**src/rtl/mc_ctrl.sv**
```systemverilog
// Multi-cycle control FSM for the MIPS-subset CPU (fetch/decode/execute/memory/write-back).
// Optional performance counters are enabled with `define MC_CTRL_PERF_EN.
module mc_ctrl (
  input  logic        clk,
  input  logic        reset_n,
  input  logic [5:0]  op,
  input  logic [5:0]  funct,
  input  logic        zero,
  input  logic        mem_ready,
  output logic        mem_req,
  output logic        mem_sel,
  output logic        mem_we,
  output logic        ir_write,
  output logic        pc_write,
  output logic [1:0]  npc_src,
  output logic [1:0]  reg_src,
  output logic [1:0]  reg_dst,
  output logic        reg_write,
  output logic [2:0]  alu_op,
  output logic        alu_src,
  output logic [1:0]  ext_op,
  output logic [3:0]  state,
  output logic        illegal,
  output logic [31:0] instret,
  output logic [31:0] cycles
);

  typedef enum logic [3:0] {
    S_FETCH  = 4'd0,
    S_DECODE = 4'd1,
    S_EXEC   = 4'd2,
    S_ALUWB  = 4'd3,
    S_ADDR   = 4'd4,
    S_MEMRD  = 4'd5,
    S_MEMWB  = 4'd6,
    S_MEMWR  = 4'd7,
    S_BRANCH = 4'd8,
    S_JUMP   = 4'd9,
    S_LUIWB  = 4'd10,
    S_TRAP   = 4'd15
  } state_t;

  typedef enum logic [3:0] {
    C_ADDU, C_SUBU, C_ORI, C_LW, C_SW, C_BEQ, C_LUI, C_JAL, C_JR, C_NOP, C_ILL
  } cls_t;

  state_t cur, nxt;
  cls_t   cls, dec_cls;

  // NOTE: every variable assigned in an always_comb gets a default first, so no path can infer a latch.
  always_comb begin
    dec_cls = C_ILL;
    case (op)
      6'h00: begin
        case (funct)
          6'h21:   dec_cls = C_ADDU;
          6'h23:   dec_cls = C_SUBU;
          6'h08:   dec_cls = C_JR;
          6'h00:   dec_cls = C_NOP;
          default: dec_cls = C_ILL;
        endcase
      end
      6'h0d:   dec_cls = C_ORI;
      6'h23:   dec_cls = C_LW;
      6'h2b:   dec_cls = C_SW;
      6'h04:   dec_cls = C_BEQ;
      6'h0f:   dec_cls = C_LUI;
      6'h03:   dec_cls = C_JAL;
      default: dec_cls = C_ILL;
    endcase
  end

  always_comb begin
    nxt = cur;
    case (cur)
      S_FETCH:  nxt = mem_ready ? S_DECODE : S_FETCH;
      S_DECODE: begin
        case (dec_cls)
          C_ADDU, C_SUBU, C_ORI: nxt = S_EXEC;
          C_LW, C_SW:            nxt = S_ADDR;
          C_BEQ:                 nxt = S_BRANCH;
          C_LUI:                 nxt = S_LUIWB;
          C_JAL, C_JR:           nxt = S_JUMP;
          C_NOP:                 nxt = S_FETCH;
          default:               nxt = S_TRAP;
        endcase
      end
      S_EXEC:   nxt = S_ALUWB;
      S_ADDR:   nxt = (cls == C_LW) ? S_MEMRD : S_MEMWR;
      S_MEMRD:  nxt = mem_ready ? S_MEMWB : S_MEMRD;
      S_MEMWR:  nxt = mem_ready ? S_FETCH : S_MEMWR;
      S_ALUWB, S_MEMWB, S_BRANCH, S_JUMP, S_LUIWB: nxt = S_FETCH;
      S_TRAP:   nxt = S_TRAP;
      default:  nxt = S_TRAP;
    endcase
  end

  // NOTE: sequential state uses non-blocking assignments so all registers update from pre-edge values.
  always_ff @(posedge clk or negedge reset_n) begin
    if (!reset_n) begin
      cur     <= S_FETCH;
      cls     <= C_NOP;
      illegal <= 1'b0;
    end else begin
      cur <= nxt;
      if (cur == S_DECODE) begin
        cls <= dec_cls;
        if (dec_cls == C_ILL) illegal <= 1'b1;
      end
    end
  end

  // Strobes are decoded from the state; the reset gate makes mem_req/mem_we drop the instant reset_n falls.
  always_comb begin
    mem_req   = 1'b0;
    mem_sel   = 1'b0;
    mem_we    = 1'b0;
    ir_write  = 1'b0;
    pc_write  = 1'b0;
    npc_src   = 2'd0;
    reg_src   = 2'd0;
    reg_dst   = 2'd0;
    reg_write = 1'b0;
    alu_op    = 3'd0;
    alu_src   = 1'b0;
    ext_op    = 2'd0;
    if (reset_n) begin
      case (cur)
        S_FETCH: begin
          mem_req  = 1'b1;
          ir_write = mem_ready;
          pc_write = mem_ready;
        end
        S_EXEC: begin
          case (cls)
            C_SUBU:  alu_op = 3'd1;
            C_ORI:   begin alu_op = 3'd3; alu_src = 1'b1; ext_op = 2'd1; end
            default: alu_op = 3'd0;
          endcase
        end
        S_ALUWB: begin
          reg_write = 1'b1;
          reg_dst   = (cls == C_ORI) ? 2'd0 : 2'd1;
        end
        S_ADDR:  alu_src = 1'b1;
        S_MEMRD: begin mem_req = 1'b1; mem_sel = 1'b1; end
        S_MEMWB: begin reg_write = 1'b1; reg_src = 2'd1; end
        S_MEMWR: begin mem_req = 1'b1; mem_sel = 1'b1; mem_we = 1'b1; end
        S_BRANCH: begin
          alu_op   = 3'd1;
          pc_write = zero;
          npc_src  = 2'd1;
        end
        S_JUMP: begin
          pc_write = 1'b1;
          if (cls == C_JAL) begin
            npc_src   = 2'd2;
            reg_write = 1'b1;
            reg_src   = 2'd3;
            reg_dst   = 2'd2;
          end else begin
            npc_src = 2'd3;
          end
        end
        S_LUIWB: begin
          ext_op    = 2'd2;
          reg_src   = 2'd2;
          reg_write = 1'b1;
        end
        default: ;
      endcase
    end
  end

  assign state = cur;

`ifdef MC_CTRL_PERF_EN
  // Any entry into FETCH from another state retires exactly one instruction.
  always_ff @(posedge clk or negedge reset_n) begin
    if (!reset_n) begin
      instret <= 32'd0;
      cycles  <= 32'd0;
    end else begin
      if (cur != S_TRAP) cycles <= cycles + 32'd1;
      if (cur != S_FETCH && nxt == S_FETCH) instret <= instret + 32'd1;
    end
  end
`else
  assign instret = 32'd0;
  assign cycles  = 32'd0;
`endif

endmodule
```
**config.mk**
```make
export PLATFORM = ihp-sg13g2
export DESIGN_NAME = mc_ctrl
export DESIGN_NICKNAME = d
export VERILOG_FILES = /design/src/rtl/mc_ctrl.sv
export SDC_FILE = /design/constraint.sdc
export NUM_CORES = 1
export LEC_CHECK = 0
export BUFFER_PORTS_ARGS = -buffer_cell sg13g2_buf_2
export CORE_MARGIN = 20
export CORE_UTILIZATION = 47
export CTS_CLUSTER_SIZE = 7
export DETAILED_ROUTE_END_ITERATION = 8
export PLACE_DENSITY = 0.95
export RECOVER_POWER = 25
export SYNTH_ARGS = -nofsm -noshare
export SYNTH_HDL_FRONTEND = slang
export SYNTH_SLANG_ARGS = --single-unit
```
**constraint.sdc**
```tcl
create_clock -name clk -period 2.79 [get_ports clk]
set_input_delay 0.4185 -clock clk [delete_from_list [all_inputs] [get_ports clk]]
set_output_delay 0.4185 -clock clk [all_outputs]
set_load 0.1 [all_outputs]
```
# After elaboration in Yosys (flattened, before gate mapping)
# Memories as Yosys holds them, arrays and structs flattened.
# Index checks and enable logic that the tools add are counted.
totals:
  inputBits: 16
  elab_cells: 75
  n_memories: 1
  regBits: 9
  mem_bits_ro: 64
  out_inout_bits: 87
classes:
  mux: 39
  n_reduce_logical: 8
  n_eq_ne: 24
memory_table:
  columns: ["name", "words", "word_bits", "rd", "rd_ports_with_merged_regs", "wr", "line", "rtl"]
  rows:
  - ["(name not given)", 16, 4, 1, 0, 0, "78", "case (dec_cls)"]
ops:
  columns: ["op", "count"]
  rows:
  - ["$pmux 4 s7", 2]
  - ["$eq 6x6->1 const B", 4]
  - ["$eq 4x3->1 const B", 5]
  - ["$pmux 2 s2", 5]
  - ["$eq 6x4->1 const B", 3]
  - ["$mux 2", 9]
  - ["$mux 1", 17]
  - ["$eq 4x2->1 const B", 4]
  - ["$eq 4x4->1 const B", 4]
  - ["$pmux 4 s4", 1]
  - ["$logic_not 6->1", 2]
  - ["$eq 4x1->1 const B", 2]
  - ["$eq 6x2->1 const B", 1]
  - ["$eq 6x3->1 const B", 1]
  - ["$pmux 2 s3", 1]
  - ["$reduce_or 3->1", 2]
  - ["$reduce_or 5->1", 1]
  - ["$logic_not 4->1", 1]
  - ["$pmux 1 s2", 2]
  - ["$mux 3", 1]
  - ["$pmux 1 s3", 1]
  - ["$reduce_and 2->1", 1]
  - ["$reduce_or 2->1", 1]

# Logic depth before layout (Yosys ltp)
logic_depth:
  depth_word: 5
  mapped_depth: 6
  mapped_depth_nobuf: 5

# Least setup slack after synthesis
# OpenSTA, ideal clock, no wires.
synth_timing:
  kind: "flip-flop to output port"
  from: "reg cur[0] (netlist: state[0])"
  to: "out mem_req"
  required_ns: 2.372
  path_buffers: 1
  path_slack_ns: -0.292
  path_stages_with_launch: 5
  arrival_ns: 2.664
  path_cell_list: "dfrbpq_1 buf_1 inv_1 nor4_1 or2_1"
synth_between:
  elab_chain_len: 4
  word_cells_on_any_way: 6
  cone_classes: "eq/ne: 2; mux: 2; reduce/logical: 2"
synth_lines:
  columns: ["element", "line", "rtl"]
  rows:
  - ["start: declaration", "47", "state_t cur, nxt;"]
  - ["start signal: assignment", "105", "cur <= nxt;"]
  - ["$eq 4x3->1 / $logic_not 4->1 (equally long branches)", "128", "case (cur)"]
  - ["$reduce_or 3->1 (no source line) *", null, null]
  - ["$mux 1 *", "128", null]
  - ["$mux 1 *", "127", "if (reset_n) begin"]
  - ["end: declaration", "10", "output logic mem_req,"]
# Every way passes the cells marked *; elsewhere a longest branch is shown, timed or not.

# Final worst setup path
layout_timing:
  from: "reg cur[3] (netlist: state[3])"
  to: "out pc_write"
layout_between:
  elab_chain_len: 3
  word_cells_on_any_way: 5
  cone_classes: "eq/ne: 2; mux: 2; reduce/logical: 1"
layout_lines:
  columns: ["element", "line", "rtl"]
  rows:
  - ["$eq 4x4->1 / $logic_not 4->1 (equally long branches)", "128", null]
  - ["$pmux 1 s3 *", "128", null]
  - ["$mux 1 *", "127", null]
  - ["end: declaration", "14", "output logic pc_write,"]
# Marked as above.

==> metrics.yaml <==
clocking:
  cts_resized: 0
  cts_tree: "built"
  h-tree-depth: 1
  hold_buffers: 0
  clk_pin_slew_ns: 0.06
  clock-root-buffer: "buf_2"
  cts_buffers: 3
  clock_latency_ns: 0.16
  ctsLongestPathBuffers: 2
  cts_sinks: 9
  cts_setup_buffers: 0
synth:
  synth_cells: 204
  post_synth.cell_area_avg_um2: 10.9
  synth_area_um2: 2220
  yosys_warnings: 1
  muxShareOfSynthArea: 0.0327
  ys_types: 31
  synthTopCellsByArea: "buf_1, dfrbpq_1, nor2_1"
  yosysSeqAreaShare: 0.199
  synth-xor-area-share: 0.0131
  synth_comb_area_leader: "simple AND/OR/NAND/NOR gates"
  synthSimpleGateAreaFrac: 0.350
  synth-seq-cells: 9
  synth_compound_area_frac: 0.134
  synth_top_cell_by_area: "buf_1"
  synth_top_area_frac: 0.226
placed_design:
  gp_congestion: 0.582
  dp_hpwl_um: 5090
  place_area_um2: 2530
  io_buffers: 37
floorplanning:
  ioPinCount: 103
  die_area_um2: 11800
  rows: 17
  die_y_um: 109
  well_tap_count: 0
  core_um2: 4380
  initial_core_util: 0.507
  fp.dieW_um: 109
global_route:
  grt_usage: 0.0656
  grt_max_degree: 9
  antenna_found_initial: 0
  grt_pass1_vias: 1241
  grt_pass1_wl_um: 8590
  grt-ovfl-total: 0
min_path:
  hold_start: "illegal"
  min_path_type: "flip-flop to flip-flop"
  worstHoldPathCells: 2
  min_to: "illegal"
timing:
  finalSetupViolCount: 0
  grt_setup_unrepaired: "false"
  slew_headroom: 0.828
  drv_fanout: 0
  tns_ns: 0
  period_needed_ns: 1.77
  tightestPinTransition_ns: 0.431
  drv_slew: 0
  fin_skew_ns: 0.00919
  fmax_ghz: 0.566
  finalHoldViolations: 0
  fin_crit_sh: 0.634
routing:
  first_iter_violations: 74
  routed_wl_um: 5680
  wl_per_cell_um: 23.2
  drt-vias-per-instance: 4.88
  drc: 0
  drtPass1Iterations: 4
  vias: 1195
  ant_nets: 0
worst_setup_path:
  cp_max_fo: 7
  path_cells: "buf_1, nor2_1, nand2_1, nor3_1, and2_1, nand2b_1, buf_2"
  reg2reg_depth: 6
  cp.arrival_ns: 1.35
  slowest_delay_ns: 0.21
  worstSetupEndpointType: "primary output"
  path_buf_inv: 2
  path_class: "flip-flop to primary output"
  cp-start-kind: "flip-flop"
  cp_slowest_cell: "dfrbpq_1"
  r2r_start: "state[3]"
  ff2ff_setup_slack_ns: 1.57
  rr_endpoint: "state[3]"
  required_ns: 2.37
  worst_path_dominant_cell_family: "simple AND/OR/NAND/NOR gates"
final_layout:
  final_cell_area_um2: 2560
  final_util: 0.585
  fin_nets: 262
  antenna_cells: 0
  multi_input_area_um2: 1190
  drive_gt1_frac: 0.184
  final_common_cell: "tielo"
  area_delta_synth_final_pct: 15.4
  seq_area_um2: 441
  final_cell_mix: "tielo, buf_2, nor2_1, buf_1"
  fillers: 283
pwr:
  powerDensity_nw_per_um2: 404
  ir_drop_mv: 4.76
  power_leakage_uw: 0.117
status:
  status: "finished clean"
job:
  maxCapViolCount: 0
synthesized netlist by cell type:
cell type and instances:
or3_2 3, a21oi_2 1, o21ai_1 9, or3_1 1, nand4_1 2, inv_1 7, mux2_1 4, a22oi_1 5
nor2b_1 8, buf_2 1, buf_8 2, and3_1 2, a21o_1 2, nand2b_1 8, nand3b_1 6, tielo 1
or2_1 6, dfrbpq_1 9, nor2_1 12, or2_2 1, buf_1 69, nand3_1 4, xnor2_1 2, nor2_2 1
nand2_1 9, nor4_1 4, and2_1 5, nor3_1 6, a21oi_1 7, a221oi_1 4, or4_1 3
cell type report:
class                           count  share of cell area
Sequential cell                     9               0.172
Multi-Input combinational cell    115               0.464
Inverter                            7              0.0149
Clock inverter                      1             0.00213
Clock buffer                        3              0.0106
Tie cell                           65               0.184
Timing Repair Buffer               45               0.152
layer usage:
layer | vias to the layer above | global-route usage | wire length [um]
Metal3 | 33 | 0.0947 | 2370
Metal4 | 0 | 0.000805 | 147
Metal2 | 516 | 0.178 | 3160
Metal5 | - | 0 | 0
Metal1 | 646 | - | -
kinds of logic after synthesis:
logic type | after synthesis
XOR/XNOR | 2
AO/OA/AOI/OAI | 28
AND/OR/NAND/NOR | 81
multiplexers | 4
flip-flops | 9
buffers and inverters | 79
other | 1
where the power goes:
part | total, uW | internal [uW] | switching (uW)
clock network | 51.1 | 22.5 | 28.5
registers | 275 | 240 | 35.0
logic | 708 | 154 | 553
worst reg2reg max path: stages, from the launching register on:
cell and delay [ns]:
dfrbpq_1 0.21, buf_1 0.14, nor2_1 0.16, nand3b_1 0.15
buf_1 0.18, a221oi_1 0.14, or3_2 0.14
registers in the layout, summed over array words and instances, names as in the netlist:
register  cells
state         4
illegal       1
cls           4
worst max-delay path by stage:
stage | slack [ns] | end | from | depth (start not counted)
6_report | 1.02 | pc_write | state[3] | 7
5_1_grt | 0.88 | pc_write | state[3] | 7
4_1_cts | 1.03 | pc_write | state[3] | 7
3_5_place_dp | 1.22 | pc_write | state[3] | 7
3_3_place_gp | 1.27 | pc_write | reset_n | 6
2_1_floorplan | 0.21 | alu_src | state[1] | 4
through the flow:
| stage | power (uW) | cells | hold slack, ns | worst slack, ns |
|---|---|---|---|---|
| 2_1_floorplan | 885 | 268 | 0.308 | 0.208 |
| 3_3_place_gp | 968 | 241 | 0.273 | 1.27 |
| 3_5_place_dp | 979 | 241 | 0.275 | 1.22 |
| 4_1_cts | 1030 | 245 | 0.291 | 1.03 |
| 5_1_grt | 1090 | 245 | 0.309 | 0.879 |
| 6_report | 1030 | 245 | 0.285 | 1.02 |
(Power assumes the default switching activity.)
